--- config.mk ---
export PLATFORM = asap7
export DESIGN_NAME = bnn_layer_seq
export DESIGN_NICKNAME = d
export VERILOG_FILES = /design/src/rtl/bnn_pkg.sv /design/src/rtl/bnn_neuron.sv /design/src/rtl/bnn_layer_seq.sv
export SDC_FILE = /design/constraint.sdc
export NUM_CORES = 1
export LEC_CHECK = 0
export ABC_AREA = 0
export BUFFER_PORTS_ARGS = -buffer_cell BUFx2_ASAP7_75t_R
export CORE_MARGIN = 2.5
export CORE_UTILIZATION = 50
export CORNER = BC
export DETAILED_ROUTE_END_ITERATION = 7
export MAX_ROUTING_LAYER = M5
export PLACE_DENSITY = 0.69
export SLEW_MARGIN = 20
export SYNTH_ARGS = -nofsm -noshare
export SYNTH_HDL_FRONTEND = slang
export SYNTH_SLANG_ARGS = --single-unit
--- constraint.sdc ---
# times in ps, capacitances in fF
create_clock -name clk -period 503 [get_ports clk]
set_input_delay 75.45 -clock clk [delete_from_list [all_inputs] [get_ports clk]]
set_output_delay 75.45 -clock clk [all_outputs]
set_load 5 [all_outputs]
--- src/rtl/bnn_pkg.sv ---
// Shared types and sizing helpers for the binary-neural-network layer.
package bnn_pkg;

  typedef enum logic [1:0] {
    IDLE = 2'd0,
    LOAD = 2'd1,
    EVAL = 2'd2,
    DONE = 2'd3
  } state_t;

  // Ceiling log2; clog2(1) = 0.
  function automatic int unsigned clog2(input int unsigned v);
    int unsigned r;
    int unsigned p;
    r = 0;
    p = 1;
    while (p < v) begin
      p = p << 1;
      r = r + 1;
    end
    return r;
  endfunction

  // Counter width able to hold a popcount of 0..n_in.
  function automatic int unsigned cnt_w(input int unsigned n_in);
    return clog2(n_in + 1);
  endfunction

  // Bits per neuron record: {thr, w}.
  function automatic int unsigned rec_w(input int unsigned n_in);
    return n_in + cnt_w(n_in);
  endfunction

endpackage

--- src/rtl/bnn_neuron.sv ---
// Combinational binary neuron: popcount(XNOR(x, w)) >= thr, unsigned.
module bnn_neuron #(
  parameter int unsigned N_IN  = 6,
  parameter int unsigned CNT_W = 3
) (
  input  logic [N_IN-1:0]  x,
  input  logic [N_IN-1:0]  w,
  input  logic [CNT_W-1:0] thr,
  output logic             fire_c
);

  logic [N_IN-1:0]  match;
  logic [CNT_W-1:0] cnt;

  // XNOR agreement count, then threshold compare
  always_comb begin
    match  = ~(x ^ w);
    cnt    = '0;
    fire_c = 1'b0;
    for (int i = 0; i < int'(N_IN); i++) begin
      cnt = cnt + CNT_W'(match[i]);
    end
    fire_c = (cnt >= thr);
  end

endmodule

--- src/rtl/bnn_layer_seq.sv ---
// Sequential BNN layer: serial config chain, one shared neuron evaluated per
// cycle, atomic commit of the whole output vector.
module bnn_layer_seq
  import bnn_pkg::*;
#(
  parameter int unsigned N_IN  = 6,
  parameter int unsigned N_OUT = 8,
  parameter int unsigned LD_W  = 6
) (
  input  logic             clk,
  input  logic             rst,
  input  logic             setup,
  input  logic [LD_W-1:0]  ld_data,
  input  logic [N_IN-1:0]  x,
  input  logic             x_valid,
  output logic             x_ready,
  output logic [N_OUT-1:0] y,
  output logic             y_valid,
  output logic             busy
);

  localparam int unsigned CNT_W = cnt_w(N_IN);
  localparam int unsigned REC   = rec_w(N_IN);
  localparam int unsigned TOTAL = N_OUT * REC;
  localparam int unsigned IDX_W = (N_OUT > 1) ? clog2(N_OUT) : 1;
  localparam logic [IDX_W-1:0] IDX_LAST = IDX_W'(N_OUT - 1);

  state_t           state;
  state_t           next_state;
  logic [TOTAL-1:0] chain;
  logic [N_IN-1:0]  x_q;
  logic [IDX_W-1:0] idx;
  logic [N_OUT-1:0] scratch;
  logic [N_OUT-1:0] y_next_c;
  logic [REC-1:0]   recs_c [N_OUT];
  logic [REC-1:0]   rec_c;
  logic             fire_c;
  logic             accept_c;
  logic             commit_c;

  // Slice the chain into per-neuron {thr, w} records
  for (genvar j = 0; j < N_OUT; j++) begin : g_rec
    assign recs_c[j] = chain[j*REC +: REC];
  end

  assign rec_c = recs_c[idx];

  bnn_neuron #(
    .N_IN  (N_IN),
    .CNT_W (CNT_W)
  ) u_neuron (
    .x      (x_q),
    .w      (rec_c[N_IN-1:0]),
    .thr    (rec_c[REC-1:N_IN]),
    .fire_c (fire_c)
  );

  // State register
  always_ff @(posedge clk or posedge rst) begin
    if (rst) state <= IDLE;
    else     state <= next_state;
  end

  // Next state and per-cycle control; setup overrides everything
  always_comb begin
    next_state = state;
    accept_c   = 1'b0;
    commit_c   = 1'b0;
    if (setup) begin
      next_state = LOAD;
    end else begin
      case (state)
        LOAD: next_state = IDLE;
        IDLE, DONE: begin
          if (x_valid && x_ready) begin
            accept_c   = 1'b1;
            next_state = EVAL;
          end
        end
        EVAL: begin
          if (idx == IDX_LAST) begin
            commit_c   = 1'b1;
            next_state = DONE;
          end
        end
        default: next_state = IDLE;
      endcase
    end
  end

  // Final result vector including the neuron evaluated this cycle
  always_comb begin
    y_next_c      = scratch;
    y_next_c[idx] = fire_c;
  end

  // Config chain, captured input, evaluation index and registered outputs
  always_ff @(posedge clk or posedge rst) begin
    if (rst) begin
      chain   <= '0;
      x_q     <= '0;
      idx     <= '0;
      scratch <= '0;
      y       <= '0;
      y_valid <= 1'b0;
      x_ready <= 1'b0;
      busy    <= 1'b0;
    end else begin
      x_ready <= (next_state == IDLE) || (next_state == DONE);
      busy    <= (next_state == EVAL);
      if (setup) begin
        chain   <= TOTAL'({chain, ld_data});
        y_valid <= 1'b0;
      end
      if (accept_c) begin
        x_q     <= x;
        idx     <= '0;
        y_valid <= 1'b0;
      end
      if ((state == EVAL) && !setup) begin
        scratch[idx] <= fire_c;
        idx          <= idx + IDX_W'(1);
      end
      if (commit_c) begin
        y       <= y_next_c;
        y_valid <= 1'b1;
        idx     <= '0;
      end
    end
  end

endmodule
==> impl_results.md, run 1 <==
* H-tree levels at 3
* XOR/XNOR Fraction of Synth Area at 1.70%
* Seq cells post-synth at 101
* Share of cells above drive strength 1 at 33.3%
* Hold EP: chain[0]$_DFFE_PP0P_
* Wire length per cell at 1.99 microns
* Residual DRC count at 0
* Cells after synthesis at 504
* Pint at 559 uW
* Final Max Tran Viols at 0
* Largest family of logic cells by synthesized area: compound AO/OA/AOI/OAI gates
* Placer congestion estimate at 0.597
* Layout Utilization at 56.7%
* Setup bufs post-CTS at 0
* Routed vias at 4791
* Hold path startpoint: ld_data[0]
* Unrepaired setup endpoints after global routing: no
* GRT Util Overall at 7.44%
* Slew @ Worst Pin at 157 ps
* Yosys cell types at 35
* Largest net degree at the start of global routing at 102
* Fin nets at 637
* Port Buffers at 26
* Inst Count DP at 697
* Final setup violation count at 0
* Remaining antenna violation count at 0
* Pleak at 42.8 nW
* Die area at 302 sq um
* Most common flop cell mapped by yosys: DFFASRHQNx1
* Die X at 17.4 microns
* Critical Path Sink Type: flip-flop
* Max-cap viol count at 0
* Final period util at 91.3%
* Net Switching at 338 uW
* Design Power at 898 uW
* FP Rows at 45
* Antenna cells at 0
* Max Root-Sink Buffers at 2
* Fillers at 803
* R2r worst-path depth at 14
* Worst hold path type: primary input to flip-flop
* Critical R2R Capture: scratch[0]$_DFFE_PP0P_
* Cell Area, Synth at 76.4 sq um
* Net switching fraction of the power at 37.7%
* Die Span Y at 17.4 microns
* CP Class: flip-flop to flip-flop
* Area Overhead vs Synth at 11.0%
* Avg Synthesized Cell Area at 0.152 sq um
* Clock share of power at 18.6%
* Status: finished clean
* Post_cts resized at 0
* CTS tree: built
* Power density cells at 10600 mW/mm^2
* Yosys top cell area share at 50.1%
* Worst R2R Start: idx[1]$_DFFE_PP0P_
* WP data arrival at 496 ps
* Vias/cell at 6.73
* Clock root buffer: BUFx4
* CP Launch Type: flip-flop
* Share of synthesized registers carrying an async set or reset at 100%
* First-pass GRT wire length at 2230 microns
* Max Freq at 2180 MHz
* Synth area leaders: DFFASRHQNx1, OA21x2, NAND2x1
* Initial Util at 51.1%
* Compound-Gate Fraction of Synth Area at 23.6%
* Max VDD drop at 0.00394 V
* Non-Filler Instances at 712
* Final worst setup slack at 43.5 ps
* Hold Path Depth at 2
* Post-route minimum period at 459 ps
* TritonRoute pass-1 iters at 4
* Detailed Route WL at 1420 microns
* Post-synthesis adder-cell area fraction at 0.801%
* I/O pins at 27
* Reg power frac at 40.3%
* Core footprint at 150 sq um
* Seq/Total Area, Yosys at 50.1%
* Top-count cell post-synth: DFFASRHQNx1
* Slew HR at 51.1%
* Num CTS Buffers at 9
* CP Max Fanout at 29
* Clock Latency Late Sink at 51 ps
* DRC violation total after the first TritonRoute iteration at 100
* Post-DP HPWL at 1010 microns
* CP Data Required Time at 540 ps
* Synthesis Warnings at 1
* Clock transition at path regs at 23 ps
* CTS Hold Bufs at 0
* Setup TNS at 0 ps
* Total clock sinks at 101
* Vias in the first global route at 4349
* GR Overflow Total at 0
* Synth top cells by count: DFFASRHQNx1, NAND2x1, OA21x2
* Synth area leader: DFFASRHQNx1
* Comb pwr share at 41.1%
* Worst slack at placement at 50.3 ps
* Simple-gate portion of the synthesized area at 17.1%
* Fin. Hold Viols at 0
* Post-Route Skew at 4.34 ps
* Worst R2R Setup Slack at 44 ps
## sequential cells by signal, summed over array words and instances (netlist names)
name and count:
y_valid 1, y 8, busy 1, x_q 6, idx 3, chain 72, x_ready 1, state 2
scratch 7
## power by group through the flow
stage | combinational, mW | clock [mW] | sequential [mW]
2_1_floorplan | 0.346 | 0 | 0.363
3_3_place_gp | 0.358 | 0 | 0.371
3_5_place_dp | 0.366 | 0 | 0.371
4_1_cts | 0.367 | 0.169 | 0.362
5_1_grt | 0.383 | 0.177 | 0.365
6_report | 0.369 | 0.167 | 0.362
## cell families after synthesis
logic type      Yosys count
fa+ha+maj                 3
flops                   101
buf+inv                  83
xor+xnor                  8
simple gates            147
compound gates          161
other cells               1
## cell type report
type                       instances  area, sq um  area share [%]
sequential                       101         38.3            45.1
multi-input combinational        319         33.0            38.9
tie                              101         4.42            5.21
tap                               90         2.62            3.09
timing repair buffer              32         2.48            2.92
inverter                          54         2.43            2.87
clock buffer                      10         1.15            1.36
clock inverter                     5        0.423           0.498
## layout by cell type, fill, tap and decap left out, types with 6 or more instances in the layout
cell	count
INVx1	49
BUFx4	9
BUFx2	26
NOR2x1	9
DFFASRHQNx1	101
AO21x1	25
OA211x2	10
OA21x2	88
TIEHIx1	101
AND2x2	22
AOI21x1	7
OAI21x1	7
OA222x2	6
OA22x2	6
OR2x2	6
NAND2x1	88
OR3x1	15
## per-stage QoR
step | area (sq um) | hold slack [ps]
3_5_place_dp | 83.3 | 43.2
3_3_place_gp | 83.3 | 41.6
2_1_floorplan | 80.8 | 38.3
4_1_cts | 84.9 | 34.7
5_1_grt | 84.9 | 32.9
6_report | 84.9 | 35.7
## worst max-delay path, cell delays in order, from the launching register on
cell         delay (ps)
DFFASRHQNx1          71
BUFx3                45
NAND2x2              23
OR2x2                23
OA211x2              24
AO22x1               20
XOR2x2               27
XOR2x1               19
FAx1                 37
INVx1                13
FAx1                 23
FAx1                 44
OR3x1                16
AND4x2               36
OA21x2               21
## metal layers
layer	share of wire, %	track usage [%]	routed length, microns	up-vias
M7	0	-	0	-
M6	0	-	0	0
M5	2.5	1.41	35	0
M4	6.4	1.91	90	26
M3	53	11.8	743	179
M2	39	12.6	545	2807
M1	-	-	-	1779
## how the worst max path moves through the flow
| stage | start | to | slack [ps] | depth (start not counted) |
|---|---|---|---|---|
| finish | idx[1]$_DFFE_PP0P_ | scratch[0]$_DFFE_PP0P_ | 44 | 14 |
| global route | idx[1]$_DFFE_PP0P_ | scratch[0]$_DFFE_PP0P_ | 28 | 14 |
| CTS | idx[1]$_DFFE_PP0P_ | scratch[2]$_DFFE_PP0P_ | 47 | 14 |
| detailed placement | idx[1]$_DFFE_PP0P_ | scratch[0]$_DFFE_PP0P_ | 50 | 14 |
| global placement | idx[1]$_DFFE_PP0P_ | scratch[4]$_DFFE_PP0P_ | 60 | 14 |
| floorplan | idx[1]$_DFFE_PP0P_ | scratch[0]$_DFFE_PP0P_ | 111 | 15 |
(Power assumes the default switching activity.)
==> run 2, diff against run 1 <==
--- a/config.mk
+++ b/config.mk
@@ -5,14 +5,14 @@
 export SDC_FILE = /design/constraint.sdc
 export NUM_CORES = 1
 export LEC_CHECK = 0
-export ABC_AREA = 0
+export ABC_AREA = 1
 export BUFFER_PORTS_ARGS = -buffer_cell BUFx2_ASAP7_75t_R
 export CORE_MARGIN = 2.5
-export CORE_UTILIZATION = 50
+export CORE_UTILIZATION = 58
 export CORNER = BC
 export DETAILED_ROUTE_END_ITERATION = 7
 export MAX_ROUTING_LAYER = M5
-export PLACE_DENSITY = 0.69
+export PLACE_DENSITY = 0.78
 export SLEW_MARGIN = 20
 export SYNTH_ARGS = -nofsm -noshare
 export SYNTH_HDL_FRONTEND = slang
==> impl_results.md, run 2 <==
* Total clock sinks at 101 (unchanged)
* Max Root-Sink Buffers at 2 (unchanged)
* Vias/cell at 6.53 (was 6.73)
* Core footprint at 131 sq um (was 150 sq um)
* Synth area leader: DFFASRHQNx1 (unchanged)
* Die X at 16.6 microns (was 17.4 microns)
* Fillers at 690 (was 803)
* Pleak at 37.5 nW (was 42.8 nW)
* Yosys cell types at 29 (was 35)
* Num CTS Buffers at 9 (unchanged)
* Worst hold path type: primary input to flip-flop (unchanged)
* WP buf/inv at 2 (unchanged)
* Hold path startpoint: ld_data[0] (unchanged)
* Max Freq at 2190 MHz (was 2180 MHz)
* Clock Latency Late Sink at 52 ps (was 51 ps)
* Top flop regs: chain: 72 flops, y: 8 flops, scratch: 7 flops (unchanged)
* TritonRoute pass-1 iters at 3 (was 4)
* CP Class: flip-flop to flip-flop (unchanged)
* Residual DRC count at 0 (unchanged)
* Cells after synthesis at 551 (was 504)
* FP Rows at 42 (was 45)
* CP Max Fanout at 15 (was 29)
* Synth area leaders: DFFASRHQNx1, NOR2x1, AO21x1 (was DFFASRHQNx1, OA21x2, NAND2x1)
* Final Max Tran Viols at 0 (unchanged)
* Max VDD drop at 0.00404 V (was 0.00394 V)
* I/O pins at 27 (unchanged)
* Reg power frac at 37.0% (was 40.3%)
* Commonest non-fill, non-tap cells in the layout: NOR2x1, DFFASRHQNx1, TIEHIx1 (was DFFASRHQNx1, TIEHIx1, NAND2x1, OA21x2, INVx1)
* Largest net degree at the start of global routing at 114 (was 102)
* Port Buffers at 26 (unchanged)
* Critical Path Sink Type: flip-flop (unchanged)
* Area Overhead vs Synth at 11.5% (was 11.0%)
* CP max-delay cell: DFFASRHQNx1 (unchanged)
* CTS tree: built (unchanged)
* Post-route minimum period at 456 ps (was 459 ps)
* Share of synthesized registers carrying an async set or reset at 100% (unchanged)
* Most common flop cell mapped by yosys: DFFASRHQNx1 (unchanged)
* Unrepaired setup endpoints after global routing: no (unchanged)
* Top reg by flops: chain (unchanged)
* Vias in the first global route at 4579 (was 4349)
* Fin nets at 682 (was 637)
* Final period util at 90.7% (was 91.3%)
* CP cell instances: NOR2x2 -> AO22x1 -> OA21x2 -> NOR2x1 -> XNOR2x2 -> XOR2x2 -> FAx1 -> INVx1 -> FAx1 -> FAx1 -> INVx1 -> AOI21x1 -> NOR2x1 -> AOI21x1 -> AOI21x1 -> AOI21x1 (was BUFx3 -> NAND2x2 -> OR2x2 -> OA211x2 -> AO22x1 -> XOR2x2 -> XOR2x1 -> FAx1 -> INVx1 -> FAx1 -> FAx1 -> OR3x1 -> AND4x2 -> OA21x2)
* GRT Util Overall at 8.14% (was 7.44%)
* First-pass GRT wire length at 2290 microns (was 2230 microns)
* Slew @ Worst Pin at 233 ps (was 157 ps)
* Status: finished clean (unchanged)
* CP Data Required Time at 540 ps (about the same)
* Comb pwr share at 43.2% (was 41.1%)
* WP data arrival at 493 ps (was 496 ps)
* Most used cell, CP: AOI21x1 (was FAx1)
* Avg Synthesized Cell Area at 0.142 sq um (was 0.152 sq um)
* Clock share of power at 19.8% (was 18.6%)
* Detailed Route WL at 1390 microns (was 1420 microns)
* Power density cells at 10100 mW/mm^2 (was 10600 mW/mm^2)
* Number of flip-flops in the largest register at 72 (unchanged)
* Net switching fraction of the power at 44.4% (was 37.7%)
* Commonest non-fill, non-tap cell in the layout: NOR2x1
* Post-DP HPWL at 1010 microns (about the same)
* CTS Hold Bufs at 0 (unchanged)
* CP peak stage delay at 80 ps (was 71 ps)
* Slew HR at 27.3% (was 51.1%)
* Max-cap viol count at 0 (unchanged)
* Setup TNS at 0 ps (unchanged)
* Die Span Y at 16.6 microns (was 17.4 microns)
* Die area at 276 sq um (was 302 sq um)
* Routed vias at 4914 (was 4791)
* Clock transition at path regs at 24 ps (was 23 ps)
* Share of cells above drive strength 1 at 12.6% (was 33.3%)
* Worst R2R Setup Slack at 47 ps (was 44 ps)
* Net Switching at 390 uW (was 338 uW)
* Wire length per cell at 1.84 microns (was 1.99 microns)
* CP startpoint: idx[0]$_DFFE_PP0P_ (was idx[1]$_DFFE_PP0P_)
* Post_cts resized at 0 (unchanged)
* Placer congestion estimate at 0.624 (was 0.597)
* Final worst setup slack at 46.6 ps (was 43.5 ps)
* Cell Area, Synth at 78.4 sq um (was 76.4 sq um)
* Fin. Hold Viols at 0 (unchanged)
* Top-count cell post-synth: NOR2x1 (was DFFASRHQNx1)
* Worst R2R Start: idx[0]$_DFFE_PP0P_ (was idx[1]$_DFFE_PP0P_)
* GR Overflow Total at 0 (unchanged)
* H-tree levels at 3 (unchanged)
* DRC violation total after the first TritonRoute iteration at 103 (was 100)
* Post-Route Skew at 4.61 ps (was 4.34 ps)
* CP Launch Type: flip-flop (unchanged)
* Seq cells post-synth at 101 (unchanged)
* Clock root buffer: BUFx4 (unchanged)
* Antenna cells at 0 (unchanged)
* Pint at 489 uW (was 559 uW)
* Synth top cells by count: NOR2x1, DFFASRHQNx1, AO21x1 (was DFFASRHQNx1, NAND2x1, OA21x2)
* Worst slack at placement at 52.0 ps (was 50.3 ps)
* CP top delay family: compound AO/OA/AOI/OAI gates (was adder cells)
* Seq/Total Area, Yosys at 48.9% (was 50.1%)
* Final setup violation count at 0 (unchanged)
* Synthesis Warnings at 1 (unchanged)
* Yosys top cell area share at 48.9% (was 50.1%)
* Setup bufs post-CTS at 0 (unchanged)
* Initial Util at 59.8% (was 51.1%)
* Remaining antenna violation count at 0 (unchanged)
[run 2: cell count changes after synthesis, sizes merged, moves of 10 or more]
cell   before  now
OA21       88    7
AO22        1   16
AND2       22   12
AO21       26   90
OR3        15    0
NAND2      90   10
INV        54   82
OA211      10    0
NOR2       10  124
AOI21       7   34
[run 2: cells by family after synthesis]
| group | synth area share (%) |
|---|---|
| xor gates and xnor gates | 1.64 |
| adders and majority gates | 0.781 |
| buffers and inverters | 8.24 |
| DFF | 48.9 |
| AOI/OAI and AO/OA | 21.7 |
| and+or+nand+nor | 18.7 |
| other | 0.0558 |
[run 2: power by group through the flow]
stage | Sequential [mW] | Combinational [mW] | Clock, mW
2_1_floorplan | 0.324 | 0.358 | 0
3_3_place_gp | 0.331 | 0.375 | 0
3_5_place_dp | 0.332 | 0.379 | 0
4_1_cts | 0.325 | 0.380 | 0.176
5_1_grt | 0.328 | 0.400 | 0.184
6_report | 0.325 | 0.380 | 0.174
[run 2: stage by stage]
step	total power [mW]	instance area [sq um]	cells	util, %	hold WS (ps)
floorplan	0.682	82.7	651	-	45.0
global placement	0.706	85.0	736	64.9	47.6
detailed placement	0.711	85.0	736	64.9	47.9
CTS	0.880	87.3	752	66.7	32.1
global route	0.913	87.3	752	66.7	30.2
finish	0.879	87.3	752	66.7	33.5
[run 2: worst paths after layout]
path	depth (start not counted)	endpoint
setup / recovery	16	scratch[4]$_DFFE_PP0P_
hold / removal	2	chain[0]$_DFFE_PP0P_
setup reg to reg	16	scratch[4]$_DFFE_PP0P_
hold reg to reg	2	chain[20]$_DFFE_PP0P_
max in group asynchronous	3	state[1]$_DFF_PP0_
min in group asynchronous	2	chain[71]$_DFFE_PP0P_
[run 2: cell type report]
| class | instances | area (sq um) | area share (%) |
|---|---|---|---|
| inverters | 82 | 3.72 | 4.26 |
| multi-input cells | 336 | 33.6 | 38.4 |
| clock inverters | 7 | 1.39 | 1.59 |
| repair buffers | 32 | 2.60 | 2.97 |
| clock buffers | 9 | 0.919 | 1.05 |
| tie cells | 101 | 4.42 | 5.06 |
| well taps | 84 | 2.45 | 2.80 |
| flip-flops and latches | 101 | 38.3 | 43.8 |
[run 2: layer usage]
layer  share of wire (%)  wire length [microns]  up-vias  global-route usage [%]
M6                     0                      0        0                       -
M4                    10                    140       24                    2.16
M2                    37                    515     2734                    14.1
M1                     -                      -     1868                       -
M5                   1.5                     21        0                    1.21
M3                    51                    708      288                    12.8
M7                     0                      0        -                       -
